### src/rtl/control_pkg.sv
// Shared constants for the microcoded control unit: opcodes, T-states, control-word layout.
// Latency: n/a (package only).
// Backpressure: n/a (package only).
package control_pkg;

    typedef enum logic [3:0] {
        OP_NOP = 4'h0,
        OP_LDA = 4'h1,
        OP_ADD = 4'h2,
        OP_SUB = 4'h3,
        OP_STA = 4'h4,
        OP_LDI = 4'h5,
        OP_JMP = 4'h6,
        OP_JC  = 4'h7,
        OP_JZ  = 4'h8,
        OP_OUT = 4'hE,
        OP_HLT = 4'hF
    } opcode_e;

    typedef enum logic [2:0] {
        T0 = 3'd0,
        T1 = 3'd1,
        T2 = 3'd2,
        T3 = 3'd3,
        T4 = 3'd4
    } step_e;

    localparam int CW_W             = 15;
    localparam int CW_PC_OUT        = 14;
    localparam int CW_PC_ENABLE     = 13;
    localparam int CW_PC_LOAD       = 12;
    localparam int CW_MAR_LOAD      = 11;
    localparam int CW_RAM_OUT       = 10;
    localparam int CW_RAM_LOAD      = 9;
    localparam int CW_LOAD_IR       = 8;
    localparam int CW_OE_IR         = 7;
    localparam int CW_A_LOAD        = 6;
    localparam int CW_A_OUT         = 5;
    localparam int CW_B_LOAD        = 4;
    localparam int CW_ALU_OUT       = 3;
    localparam int CW_ALU_SUB       = 2;
    localparam int CW_FLAGS_LOAD    = 1;
    localparam int CW_OUT_LOAD      = 0;

    localparam logic [2:0] LAST_SHORT = T2;
    localparam logic [2:0] LAST_LDA   = T3;
    localparam logic [2:0] LAST_STA   = T3;
    localparam logic [2:0] LAST_ADD   = T4;
    localparam logic [2:0] LAST_SUB   = T4;

    function automatic logic [2:0] last_step_of(input logic [3:0] op);
        case (op)
            OP_LDA:  return LAST_LDA;
            OP_STA:  return LAST_STA;
            OP_ADD:  return LAST_ADD;
            OP_SUB:  return LAST_SUB;
            default: return LAST_SHORT;
        endcase
    endfunction

endpackage

### src/rtl/microcode_decoder.sv
// Maps {step, opcode, carry, zero} to the control word and an end-of-instruction flag.
// Latency: purely combinational, zero cycles.
// Backpressure: none; output follows inputs every cycle.
module microcode_decoder
    import control_pkg::*;
(
    input  logic [2:0]      step,
    input  logic [3:0]      opcode,
    input  logic            carry,
    input  logic            zero,
    output logic [CW_W-1:0] cw,
    output logic            last_step
);

    always_comb begin
        cw        = '0;
        last_step = 1'b0;
        case (step)
            T0: begin
                cw[CW_PC_OUT]   = 1'b1;
                cw[CW_MAR_LOAD] = 1'b1;
            end
            T1: begin
                cw[CW_RAM_OUT]   = 1'b1;
                cw[CW_LOAD_IR]   = 1'b1;
                cw[CW_PC_ENABLE] = 1'b1;
            end
            T2: begin
                last_step = (step >= last_step_of(opcode));
                case (opcode)
                    OP_LDA, OP_ADD, OP_SUB, OP_STA: begin
                        cw[CW_OE_IR]    = 1'b1;
                        cw[CW_MAR_LOAD] = 1'b1;
                    end
                    OP_LDI: begin
                        cw[CW_OE_IR]  = 1'b1;
                        cw[CW_A_LOAD] = 1'b1;
                    end
                    OP_JMP: begin
                        cw[CW_OE_IR]   = 1'b1;
                        cw[CW_PC_LOAD] = 1'b1;
                    end
                    OP_JC: begin
                        cw[CW_OE_IR]   = 1'b1;
                        cw[CW_PC_LOAD] = carry;
                    end
                    OP_JZ: begin
                        cw[CW_OE_IR]   = 1'b1;
                        cw[CW_PC_LOAD] = zero;
                    end
                    OP_OUT: begin
                        cw[CW_A_OUT]    = 1'b1;
                        cw[CW_OUT_LOAD] = 1'b1;
                    end
                    default: ;
                endcase
            end
            T3: begin
                last_step = (step >= last_step_of(opcode));
                case (opcode)
                    OP_LDA: begin
                        cw[CW_RAM_OUT] = 1'b1;
                        cw[CW_A_LOAD]  = 1'b1;
                    end
                    OP_ADD, OP_SUB: begin
                        cw[CW_RAM_OUT] = 1'b1;
                        cw[CW_B_LOAD]  = 1'b1;
                    end
                    OP_STA: begin
                        cw[CW_A_OUT]    = 1'b1;
                        cw[CW_RAM_LOAD] = 1'b1;
                    end
                    default: ;
                endcase
            end
            T4: begin
                last_step = 1'b1;
                if (opcode == OP_ADD || opcode == OP_SUB) begin
                    cw[CW_ALU_OUT]    = 1'b1;
                    cw[CW_A_LOAD]     = 1'b1;
                    cw[CW_FLAGS_LOAD] = 1'b1;
                    cw[CW_ALU_SUB]    = (opcode == OP_SUB);
                end
            end
            // Unused step encodings emit nothing and send the counter home.
            default: last_step = 1'b1;
        endcase
    end

endmodule

### src/rtl/control_sequencer.sv
// T-state sequencer and halt latch driving all bus strobes from the microcode decoder.
// Latency: strobes are combinational from the registered step; state advances once per clk.
// Backpressure: none; clear and halted force all strobes low.
module control_sequencer
    import control_pkg::*;
#(
    parameter int N = 8
) (
    input  logic           clk,
    input  logic           clear,
    input  logic [N/2-1:0] opcode,
    input  logic           carry_flag,
    input  logic           zero_flag,
    output logic           pc_out,
    output logic           pc_enable,
    output logic           pc_load,
    output logic           mar_load,
    output logic           ram_out,
    output logic           ram_load,
    output logic           load_ir,
    output logic           output_enable_ir,
    output logic           a_load,
    output logic           a_out,
    output logic           b_load,
    output logic           alu_out,
    output logic           alu_sub,
    output logic           flags_load,
    output logic           out_load,
    output logic           halted,
    output logic [2:0]     step
);

    logic [2:0]      step_q;
    logic            halted_q;
    logic [3:0]      dec_opcode;
    logic [CW_W-1:0] cw;
    logic [CW_W-1:0] cw_gated;
    logic            last_step;
    logic            halt_now;

    // Only the 8-bit machine has a defined instruction set; other widths run NOPs.
    generate
        if (N == 8) begin : g_dec8
            assign dec_opcode = opcode;
        end else begin : g_decnop
            assign dec_opcode = OP_NOP;
        end
    endgenerate

    microcode_decoder u_decoder (
        .step      (step_q),
        .opcode    (dec_opcode),
        .carry     (carry_flag),
        .zero      (zero_flag),
        .cw        (cw),
        .last_step (last_step)
    );

    assign halt_now = (step_q == T2) && (dec_opcode == OP_HLT);

    always_ff @(posedge clk) begin
        if (clear) begin
            step_q   <= T0;
            halted_q <= 1'b0;
        end else if (halted_q) begin
            step_q   <= step_q;
        end else if (halt_now) begin
            // Counter parks on T2 so the display shows where HLT stopped.
            halted_q <= 1'b1;
        end else if (last_step) begin
            step_q   <= T0;
        end else begin
            step_q   <= step_q + 3'd1;
        end
    end

    assign cw_gated = (clear || halted_q) ? '0 : cw;

    assign pc_out           = cw_gated[CW_PC_OUT];
    assign pc_enable        = cw_gated[CW_PC_ENABLE];
    assign pc_load          = cw_gated[CW_PC_LOAD];
    assign mar_load         = cw_gated[CW_MAR_LOAD];
    assign ram_out          = cw_gated[CW_RAM_OUT];
    assign ram_load         = cw_gated[CW_RAM_LOAD];
    assign load_ir          = cw_gated[CW_LOAD_IR];
    assign output_enable_ir = cw_gated[CW_OE_IR];
    assign a_load           = cw_gated[CW_A_LOAD];
    assign a_out            = cw_gated[CW_A_OUT];
    assign b_load           = cw_gated[CW_B_LOAD];
    assign alu_out          = cw_gated[CW_ALU_OUT];
    assign alu_sub          = cw_gated[CW_ALU_SUB];
    assign flags_load       = cw_gated[CW_FLAGS_LOAD];
    assign out_load         = cw_gated[CW_OUT_LOAD];
    assign halted           = halted_q;
    assign step             = step_q;

endmodule
### config.mk
export PLATFORM = asap7
export DESIGN_NAME = control_sequencer
export DESIGN_NICKNAME = d
export VERILOG_FILES = /design/src/rtl/control_pkg.sv /design/src/rtl/microcode_decoder.sv /design/src/rtl/control_sequencer.sv
export SDC_FILE = /design/constraint.sdc
export NUM_CORES = 1
export LEC_CHECK = 0
export BUFFER_PORTS_ARGS = -buffer_cell BUFx2_ASAP7_75t_R
export CAP_MARGIN = 40
export CORE_MARGIN = 1.5
export CORE_UTILIZATION = 54
export CORNER = TC
export CTS_CLUSTER_DIAMETER = 25
export DETAILED_ROUTE_END_ITERATION = 10
export PLACE_DENSITY = 0.95
export SETUP_SLACK_MARGIN = 30.0
export SYNTH_ARGS = -nofsm -noshare
export SYNTH_HDL_FRONTEND = slang
export SYNTH_HIERARCHICAL = 1
export SYNTH_MINIMUM_KEEP_SIZE = 0
export SYNTH_SLANG_ARGS = --single-unit
### constraint.sdc
# times in ps, capacitances in fF
create_clock -name clk -period 370 [get_ports clk]
set_input_delay 37 -clock clk [delete_from_list [all_inputs] [get_ports clk]]
set_output_delay 37 -clock clk [all_outputs]
set_load 2 [all_outputs]
After elaboration in Yosys (flattened, before gate mapping)
Cells that the tools add are included.

storage, ports and cells
  bits in registers = 4
  input bits = 8

cells by class
  mux-type cells = 31
  $lt $le $gt $ge = 2
  add/subtract/negate cells = 1
  bitwise operators = 2
  eq/ne operators = 14
  reductions and logical operators = 11

operators with widths
  kind                                                              number
  1-bit 2-to-1 mux                                                  18
  4-bit by 3-bit == test with 1-bit output (second input constant)  4
  15-bit 2-to-1 mux                                                 1
  3-bit 2-to-1 mux                                                  5
  4-bit == test (second input constant)                             3
  1-bit case mux with 3 select lines                                3
  4-bit by 2-bit == test with 1-bit output (second input constant)  2
  8-bit OR reduction                                                1
  3-bit by 2-bit == test with 1-bit output (second input constant)  2
  3-bit >= comparator                                               2
  1-bit case mux with 2 select lines                                3
  3-bit case mux with 2 select lines                                1
  2-bit OR reduction                                                3
  4-bit by 1-bit == test with 1-bit output (second input constant)  1
  4-bit OR reduction                                                1
  3-bit by 1-bit adder with 3-bit output (second input constant)    1
  3-bit by 1-bit == test with 1-bit output (second input constant)  1
  3-bit == test (second input constant)                             1
  3-bit logical NOT                                                 1
  3-bit OR reduction                                                1
  1-bit logical OR                                                  2
  1-bit inverter                                                    2
  2-bit AND reduction                                               1
  1-bit logical AND                                                 1

Longest topological paths before layout
Gate-level depths: netlist of the first run.

  word-level depth = 7
  gate-level depth with buffers = 8

By module
The synthesis of the first run kept the hierarchy.

by module, submodules not included
  module             times used  area an instance (µm²)  cells each  seq. area each (µm²)
  control_sequencer  1           4.884                   41          1.166
  microcode_decoder  1           4.826                   47          0.000

Worst setup path after synthesis of the first run
OpenSTA, ideal clock, no wires.

  kind = flip-flop to output port
  start = reg step_q[2] (netlist: step[2])
  end = out a_load
  required time = 333.0 ps
  arrival = 218.0 ps
  cell stages (with the launch flop) = 7
  path slack = 115.0 ps
  cell sequence = DFFHQNx1 -> INVx1 -> INVx2 -> AND3x1 -> AND4x2 -> OR3x2 -> AND3x1

between the ends
  cells in the longest elaborated chain, start to end = 3
  elaborated cells on any way between the ends = 5

RTL lines
  element                                                                    RTL line                 source
  start, declared                                                            control_sequencer.sv:33  logic [2:0] step_q;
  start signal, assigned                                                     control_sequencer.sv:66  step_q <= step_q;
  start signal, assigned                                                     control_sequencer.sv:73  step_q <= step_q + 3'd1;
  3-bit == test or 3-bit by 2-bit == test with 1-bit output (tied branches)  microcode_decoder.sv:18  case (step)
  1-bit case mux with 3 select lines (*)                                     microcode_decoder.sv:18
  net cw[6]                                                                  control_sequencer.sv:36  logic [CW_W-1:0] cw;
  15-bit 2-to-1 mux (*)                                                      control_sequencer.sv:77  assign cw_gated = (clear || halted_q) ? '0 : cw;
  end, declared                                                              control_sequencer.sv:22  output logic a_load,

The timed path passes the listed nets; every way through them passes the cells marked *.

Worst setup path after layout of the first run
Ends and elaborated chain as after synthesis.

==> reports/metrics.cfg, run 1 <==
[critical_path]
crit_start = step[2]
r2r_start = step[1]
cp.arrival_ps = 279
crit_fanout = 6
endpoint = a_load
crit_path_start_kind = flop
cp.required_ps = 333
rr_worst_depth = 6
critPathCaptureType = primary output
r2r_end = step[2]
r2r_setup_slack_ps = 120
worst-setup-path-type = reg -> out

[timing]
finClkSkew_ps = 1.36
rsz0062_at_grt = false
finalCriticalPeriod_ps = 316
fin_setup_tns_ps = 0
slew_headroom_pct = 52.6
finalHoldViolCount = 0
fin_crit_sh_pct = 85.3
maxSlewViolCount = 0
worstMarginPinSlew_ps = 152
fmax_mhz = 3170
finalSetupViolCount = 0

[power_and_ir_drop]
peakVddDrop_v = 0.00356
p_per_area_nw_per_um2 = 8040
seqPwrFrac_pct = 22.0
switching_share_pct = 43.1
p_sw_mw = 0.0405
p_clk_share_pct = 13.8
combPwrFrac_pct = 64.2
internal-power_mw = 0.0535
leakagePower_nw = 11.2

[cts]
cts_made_buffers = 3
cts_max_level = 1
clock_latency_ps = 34
root_buffer = BUFx2
clk_pin_slew_worst_paths_ps = 9
cts_resized = 0
clock_sinks = 4
cts_buffer_depth = 2
hold_buffers = 0
cts_setup_buffers = 0
cts_tree = done

[route]
via_per_inst = 6.18
post_drt_wl_per_cell_um = 1.52
drt_iter0_drc = 9
m4_length_um = 18
first_pass_iters = 3
top_layer_used = M5
ant_nets = 0
num_vias = 859
wirelength_um = 211
wl_m3_um = 106
wl_m2_um = 76
drc = 0

[yosys]
syn_area_per_cell_um2 = 0.110
async_reset_ff_share_pct = 0
ys.flop_type = DFFHQNx1
yosys_register_bits = 4
ys_seq_area_share_pct = 12.0
synth_cell_type_count = 30
syn_nets = 96
syn_area_um2 = 9.71
synth-warning-count = 33
syn-instance-count = 88

[global_routing]
grt_pass1_vias = 800
grt-ovfl-total = 0
grt_max_degree = 18
grt_usage_pct = 5.00
grt_pass1_wl_um = 337

[floorplanning]
die_h_um = 7.24
start_util_pct = 56.9
ioPinCount = 27
std_cell_rows = 15
die_w_um = 7.24
core_um2 = 17.1
die_area_um2 = 52.4

[hold_path]
worstHoldPathType = in -> reg

[final_layout]
regArea_um2 = 1.17
nets = 119
syn2layout_area_growth_pct = 20.6
final.fill_count = 105
drive_gt1_share_pct = 52.3
antenna_cells = 0
postLayoutCoreUtil_pct = 68.6
multiInputGateArea_um2 = 6.82

[job]
cap_violations = 0

[run_status]
status = finished, final reports clean

[place]
port-buffer-count = 26
dpl.hpwl_um = 178
routabilityCongestion = 0.488

## how the worst min path moves through the flow
stage / start / end / depth (start not counted)
2_1_floorplan: clear / step[2] / 1
3_3_place_gp: clear / step[2] / 2
3_5_place_dp: clear / step[2] / 2
4_1_cts: clear / step[2] / 2
5_1_grt: clear / step[2] / 2
6_report: clear / step[2] / 2
## per-stage QoR
| step | cell area, um^2 | setup slack [ps] | hold slack [ps] | std cells | power, mW |
|---|---|---|---|---|---|
| after global placement | 11.5 | 97.4 | 60.0 | 136 | 0.0804 |
| final | 11.7 | 54.5 | 23.5 | 139 | 0.0941 |
| after CTS | 11.7 | 55.4 | 23.6 | 139 | 0.0944 |
| after floorplan | 9.71 | 115 | 32.7 | 88 | 0.0729 |
| after global routing | 11.7 | 44.1 | 23.6 | 139 | 0.0979 |
| after detailed placement | 11.5 | 92.6 | 60.2 | 136 | 0.0815 |
## layer usage
metal / vias up / global-route usage [%]
M1: 351 / -
M2: 439 / 10.0
M3: 54 / 10.4
M4: 15 / 2.27
M5: 0 / 1.49
M6: 0 / 0
M7: - / 0
## power groups by stage
| stage | Clock [mW] | Sequential (mW) | Combinational [mW] |
|---|---|---|---|
| detailed placement | 0 | 0.0209 | 0.0606 |
| CTS | 0.0131 | 0.0206 | 0.0607 |
| global route | 0.0138 | 0.0209 | 0.0632 |
| global placement | 0 | 0.0208 | 0.0596 |
| floorplan | 0 | 0.0202 | 0.0526 |
| finish | 0.0130 | 0.0207 | 0.0604 |
## flip-flops by register name, indices dropped and copies added, names as in the netlist
signal  flops
halted      1
step        3
## cell type report
| type | instances | area share [%] |
|---|---|---|
| multi-input cells | 64 | 58.3 |
| repair buffers | 26 | 16.2 |
| flip-flops and latches | 4 | 9.96 |
| well taps | 30 | 7.47 |
| inverters | 12 | 6.23 |
| clock buffers | 3 | 1.87 |
## logic make-up after synthesis
family / after synthesis / share of synthesized area, %
simple gates: 47 / 48.2
compound gates: 16 / 20.3
buf+inv: 20 / 17.7
xor+xnor: 1 / 1.80
flops: 4 / 12.0
## layout by cell type, fill, tap and decap left out, drive strengths merged
master | synthesis | final
OR3 | 5 | 5
NAND2 | 3 | 3
AOI21 | 2 | 2
BUF | 8 | 29
AND2 | 2 | 2
XNOR2 | 1 | 1
INV | 12 | 12
OA22 | 1 | 1
AOI211 | 1 | 1
NOR2 | 7 | 7
OR2 | 1 | 1
OA211 | 3 | 3
AND4 | 6 | 6
DFFHQN | 4 | 4
AO221 | 1 | 1
OA21 | 5 | 5
AND3 | 23 | 23
AOI221 | 1 | 1
AO32 | 1 | 1
AO21 | 1 | 1
## Yosys cell counts (2+ instances only)
master    count  area [um^2]
AND3x1       21         1.84
NOR2x2        3        0.437
AOI21x1       2        0.233
AND4x1        3        0.306
AND2x4        2        0.292
BUFx2         4        0.292
OR3x1         4        0.350
DFFHQNx1      4         1.17
BUFx6f        3        0.437
OA21x2        5        0.510
INVx1         5        0.219
OA211x2       3        0.350
NOR2x1        4        0.350
INVx2         5        0.292
AND4x2        3        0.350
NAND2x1       3        0.262
## critical path, stage by stage (launching register included)
cell and delay [ps]:
DFFHQNx1 57, INVx1 29, INVx2 21, AND3x1 36
AND4x2 38, OR3x2 18, AND3x1 23, BUFx2 22
Power figures use the tool's default switching activity.
==> inputs of run 2 (changes only) <==
PLACE_DENSITY = 0.85   (was 0.95)
==> reports/metrics.cfg, run 2 (synthesis results as in run 1) <==
[timing]
worstMarginPinSlew_ps = 151  ; was 152 ps
finalHoldViolCount = 0  ; unchanged
fmax_mhz = 3180  ; was 3170 MHz
setup_ws_ps = 55.1  ; was 54.5 ps
fin_setup_tns_ps = 0  ; unchanged
finalSetupViolCount = 0  ; unchanged
finalCriticalPeriod_ps = 315  ; was 316 ps
maxSlewViolCount = 0  ; unchanged
slew_headroom_pct = 52.9  ; was 52.6%
fin_crit_sh_pct = 85.1  ; was 85.3%
fin_hold_ws_ps = 24.0  ; was 23.5 ps
rsz0062_at_grt = false  ; unchanged
finClkSkew_ps = 1.33  ; was 1.36 ps

[global_routing]
grt_pass1_vias = 778  ; was 800
grt_pass1_wl_um = 324  ; was 337 um
grt_max_degree = 18  ; unchanged
grt-ovfl-total = 0  ; unchanged
grt_usage_pct = 4.71  ; was 5.00%

[cts]
hold_buffers = 0  ; unchanged
cts_max_level = 1  ; unchanged
cts_made_buffers = 3  ; unchanged
clk_pin_slew_worst_paths_ps = 9  ; about the same
cts_resized = 0  ; unchanged
cts_setup_buffers = 0  ; unchanged
clock_latency_ps = 34  ; about the same
root_buffer = BUFx2  ; unchanged
cts_tree = done  ; unchanged
clock_sinks = 4  ; unchanged
cts_buffer_depth = 2  ; unchanged

[floorplanning]
core_um2 = 17.1  ; unchanged
die_h_um = 7.24  ; unchanged
std_cell_rows = 15  ; unchanged
die_area_um2 = 52.4  ; unchanged
die_w_um = 7.24  ; unchanged
ioPinCount = 27  ; unchanged
start_util_pct = 56.9  ; unchanged

[final_layout]
antenna_cells = 0  ; unchanged
postLayoutCoreUtil_pct = 68.6  ; unchanged
largest_reg_flops = 3  ; unchanged
nets = 119  ; unchanged
final_common_cell = BUFx2  ; unchanged
drive_gt1_share_pct = 52.3  ; unchanged
regArea_um2 = 1.17  ; unchanged
layout_common_cells = BUFx2, AND3x1, INVx1, INVx2, OA21x2  ; unchanged
final.fill_count = 126  ; was 105
syn2layout_area_growth_pct = 20.6  ; unchanged
multiInputGateArea_um2 = 6.82  ; unchanged

[route]
post_drt_wl_per_cell_um = 1.46  ; was 1.52 um
drc = 0  ; unchanged
m4_length_um = 17  ; was 18 um
wl_m2_um = 82  ; was 76 um
wirelength_um = 203  ; was 211 um
wl_m3_um = 94  ; was 106 um
drt_iter0_drc = 7  ; was 9
ant_nets = 0  ; unchanged
num_vias = 871  ; was 859
via_per_inst = 6.27  ; was 6.18
first_pass_iters = 2  ; was 3

[critical_path]
r2r_start = step[1]  ; unchanged
rr_worst_depth = 6  ; unchanged
r2r_end = step[2]  ; unchanged
crit_fanout = 6  ; unchanged
crit_start = step[2]  ; unchanged
cp.required_ps = 333  ; about the same
crit_top_cell = AND3x1  ; unchanged
worst-setup-path-type = reg -> out  ; unchanged
cp.arrival_ps = 278  ; was 279 ps
path_buf_inv = 3  ; unchanged
r2r_setup_slack_ps = 119  ; was 120 ps
slowest_stage = DFFHQNx1  ; unchanged
crit_path_start_kind = flop  ; unchanged
path_cells = INVx1 -> INVx2 -> AND3x1 -> AND4x2 -> OR3x2 -> AND3x1 -> BUFx2  ; unchanged
worst_path_largest_cell_delay_ps = 56  ; was 57 ps
crit_family = simple AND/OR/NAND/NOR gates  ; unchanged
critPathCaptureType = primary output  ; unchanged

[hold_path]
hold_depth = 2  ; unchanged
hold_start = clear  ; unchanged
worstHoldPathType = in -> reg  ; unchanged
hold_path_end = step[2]  ; unchanged

[power_and_ir_drop]
p_per_area_nw_per_um2 = 8000  ; was 8040 nW/um^2
peakVddDrop_v = 0.00346  ; was 0.00356 V
leakagePower_nw = 11.2  ; unchanged

[place]
post-place-ws_ps = 94.3  ; was 92.6 ps
port-buffer-count = 26  ; unchanged
routabilityCongestion = 0.499  ; was 0.488
dpl.hpwl_um = 169  ; was 178 um

[job]
cap_violations = 0  ; unchanged

[run_status]
status = finished, final reports clean  ; unchanged

[run 2: cell counts in the layout (fill, tap and decap cells not counted)]
Identical to the previous run, type by type.
[run 2: final cells by class]
class | count | share of cell area (%)
multi-input cells | 64 | 58.3
repair buffers | 26 | 16.2
flip-flops and latches | 4 | 9.96
well taps | 30 | 7.47
inverters | 12 | 6.23
clock buffers | 3 | 1.87
[run 2: how the worst max path moves through the flow]
stage	to	slack, ps	cells past startpoint
final	a_load	55	7
after global routing	a_load	46	7
after CTS	a_load	57	7
after detailed placement	a_load	94	7
after global placement	a_load	95	7
after floorplan	a_load	115	6
[run 2: report_power, final]
part	leakage (nW)	total (mW)	switching [mW]	internal, mW
clock network	0.205	0.0129	0.00481	0.00813
registers	0.893	0.0206	0.00308	0.0175
logic	10.1	0.0601	0.0322	0.0279
[run 2: worst reg2reg max path, stage delays in order, from the launching register on]
cell	delay [ps]
DFFHQNx1	62
INVx2	30
OA21x2	29
AO221x1	36
OR3x1	36
OA21x2	27
AOI211x1	15
[run 2: stage by stage]
stage / instance area [um^2] / cells / power (mW)
2_1_floorplan: 9.71 / 88 / 0.0729
3_3_place_gp: 11.5 / 136 / 0.0808
3_5_place_dp: 11.5 / 136 / 0.0814
4_1_cts: 11.7 / 139 / 0.0942
5_1_grt: 11.7 / 139 / 0.0973
6_report: 11.7 / 139 / 0.0936
[run 2: per-layer routing]
metal / GRT usage [%] / up-vias / share of wire [%]
M1: - / 352 / -
M2: 9.67 / 440 / 40
M3: 9.39 / 65 / 46
M4: 2.19 / 14 / 8.4
M5: 1.73 / 0 / 4.9
M6: 0 / 0 / 0
M7: 0 / - / 0
==> inputs of run 3 (changes only) <==
RECOVER_POWER = 25   (was not set)
==> reports/metrics.cfg, run 3 (synthesis results as in run 1) <==
[run_status]
status = finished, final reports clean  ; unchanged

[timing]
fin_crit_sh_pct = 90.0  ; was 85.1%
finalHoldViolCount = 0  ; unchanged
maxSlewViolCount = 0  ; unchanged
fin_setup_tns_ps = 0  ; unchanged
finClkSkew_ps = 1.33  ; unchanged
finalSetupViolCount = 0  ; unchanged
slew_headroom_pct = 52.9  ; unchanged
worstMarginPinSlew_ps = 151  ; unchanged
fmax_mhz = 3000  ; was 3180 MHz
finalCriticalPeriod_ps = 333  ; was 315 ps
rsz0062_at_grt = false  ; unchanged

[place]
numPlacedInstances = 136  ; unchanged
dpl.hpwl_um = 169  ; unchanged
port-buffer-count = 26  ; unchanged
routabilityCongestion = 0.499  ; unchanged

[final_layout]
finalNonFillerCells = 139  ; unchanged
final_common_cell = BUFx2  ; unchanged
antenna_cells = 0  ; unchanged
postLayoutCoreUtil_pct = 68.5  ; was 68.6%
largest_reg_flops = 3  ; unchanged
drive_gt1_share_pct = 50.5  ; was 52.3%
syn2layout_area_growth_pct = 20.3  ; was 20.6%
layout_common_cells = BUFx2, AND3x1, INVx1, OA21x2  ; was BUFx2, AND3x1, INVx1, INVx2, OA21x2
nets = 119  ; unchanged
final.fill_count = 126  ; unchanged

[route]
wirelength_um = 203  ; unchanged
via_per_inst = 6.27  ; unchanged
post_drt_wl_per_cell_um = 1.46  ; unchanged
num_vias = 871  ; unchanged
first_pass_iters = 2  ; unchanged
wl_m2_um = 82  ; unchanged
drc = 0  ; unchanged
m4_length_um = 17  ; unchanged
drt_iter0_drc = 7  ; unchanged
ant_nets = 0  ; unchanged
wl_m3_um = 94  ; unchanged

[power_and_ir_drop]
p_per_area_nw_per_um2 = 7980  ; was 8000 nW/um^2
leakagePower_nw = 11.1  ; was 11.2 nW
combPwrFrac_pct = 64.5  ; was 64.2%
p_clk_share_pct = 13.9  ; was 13.8%
p_sw_mw = 0.0397  ; was 0.0401 mW
p_total_mw = 0.0932  ; was 0.0936 mW
peakVddDrop_v = 0.00339  ; was 0.00346 V
switching_share_pct = 42.6  ; was 42.8%
internal-power_mw = 0.0535  ; about the same
seqPwrFrac_pct = 21.6  ; was 22.0%

[hold_path]
worstHoldPathType = in -> reg  ; unchanged
hold_path_end = step[2]  ; unchanged
hold_start = clear  ; unchanged
hold_depth = 2  ; unchanged

[critical_path]
crit_path_start_kind = flop  ; unchanged
cp.required_ps = 333  ; about the same
critPathCaptureType = primary output  ; unchanged
rr_worst_depth = 6  ; unchanged
r2r_start = step[1]  ; unchanged
r2r_end = step[2]  ; unchanged
crit_start = step[1]  ; was step[2]
worst-setup-path-type = reg -> out  ; unchanged
cp.arrival_ps = 296  ; was 278 ps
r2r_setup_slack_ps = 101  ; was 119 ps
crit_fanout = 12  ; was 6

[cts]
cts_max_level = 1  ; unchanged
cts_buffer_depth = 2  ; unchanged
root_buffer = BUFx2  ; unchanged
cts_made_buffers = 3  ; unchanged
cts_setup_buffers = 0  ; unchanged
clock_sinks = 4  ; unchanged
cts_resized = 0  ; unchanged
clock_latency_ps = 34  ; about the same
cts_tree = done  ; unchanged
clk_pin_slew_worst_paths_ps = 9  ; about the same
hold_buffers = 0  ; unchanged

[floorplanning]
die_w_um = 7.24  ; unchanged
die_area_um2 = 52.4  ; unchanged
die_h_um = 7.24  ; unchanged
std_cell_rows = 15  ; unchanged
start_util_pct = 56.9  ; unchanged
core_um2 = 17.1  ; unchanged
ioPinCount = 27  ; unchanged

[global_routing]
grt-ovfl-total = 0  ; unchanged
grt_pass1_vias = 778  ; unchanged
grt_max_degree = 18  ; unchanged
grt_usage_pct = 4.71  ; unchanged
grt_pass1_wl_um = 324  ; unchanged

[job]
cap_violations = 0  ; unchanged

[run 3: changes by cell type in the layout (fill, tap and decap cells not counted)]
cell,change
INVx1,+2
INVx2,-2
[run 3: area by class of cell]
cell class,count,area (um^2),area share (%)
multi-input combinational,64,6.82,58.4
timing repair buffer,26,1.90,16.2
sequential,4,1.17,9.99
tap,30,0.875,7.49
inverter,12,0.700,5.99
clock buffer,3,0.219,1.87
[run 3: power groups by stage]
stage | registers, mW | logic (mW) | clock network, mW
floorplan | 0.0202 | 0.0526 | 0
global placement | 0.0208 | 0.0600 | 0
detailed placement | 0.0209 | 0.0604 | 0
CTS | 0.0207 | 0.0605 | 0.0131
global route | 0.0204 | 0.0629 | 0.0136
finish | 0.0201 | 0.0601 | 0.0129
[run 3: layer usage]
layer / GRT usage (%) / part of all wire (%)
M2: 9.67 / 40
M3: 9.39 / 46
M4: 2.19 / 8.4
M5: 1.73 / 4.9
M6: 0 / 0
M7: 0 / 0
[run 3: worst max path at each step]
stage                         to  depth (start not counted)
after floorplan           a_load                          6
after global placement    a_load                          7
after detailed placement  a_load                          7
after CTS                 a_load                          7
after global routing      a_load                          6
final                     a_load                          6
[run 3: per-stage QoR]
| stage | hold WS [ps] | cell area [um^2] | setup WS [ps] |
|---|---|---|---|
| after floorplan | 32.7 | 9.71 | 115 |
| after global placement | 60.3 | 11.5 | 95.4 |
| after detailed placement | 60.3 | 11.5 | 94.3 |
| after CTS | 24.0 | 11.7 | 56.6 |
| after global routing | 22.5 | 11.7 | 29.4 |
| final | 24.0 | 11.7 | 37.0 |
[run 3: worst max-delay path: stages, from the launching register on]
cell	delay, ps
DFFHQNx1	58
INVx1	52
AND3x1	49
AND4x2	38
OR3x2	17
AND3x1	23
BUFx2	22
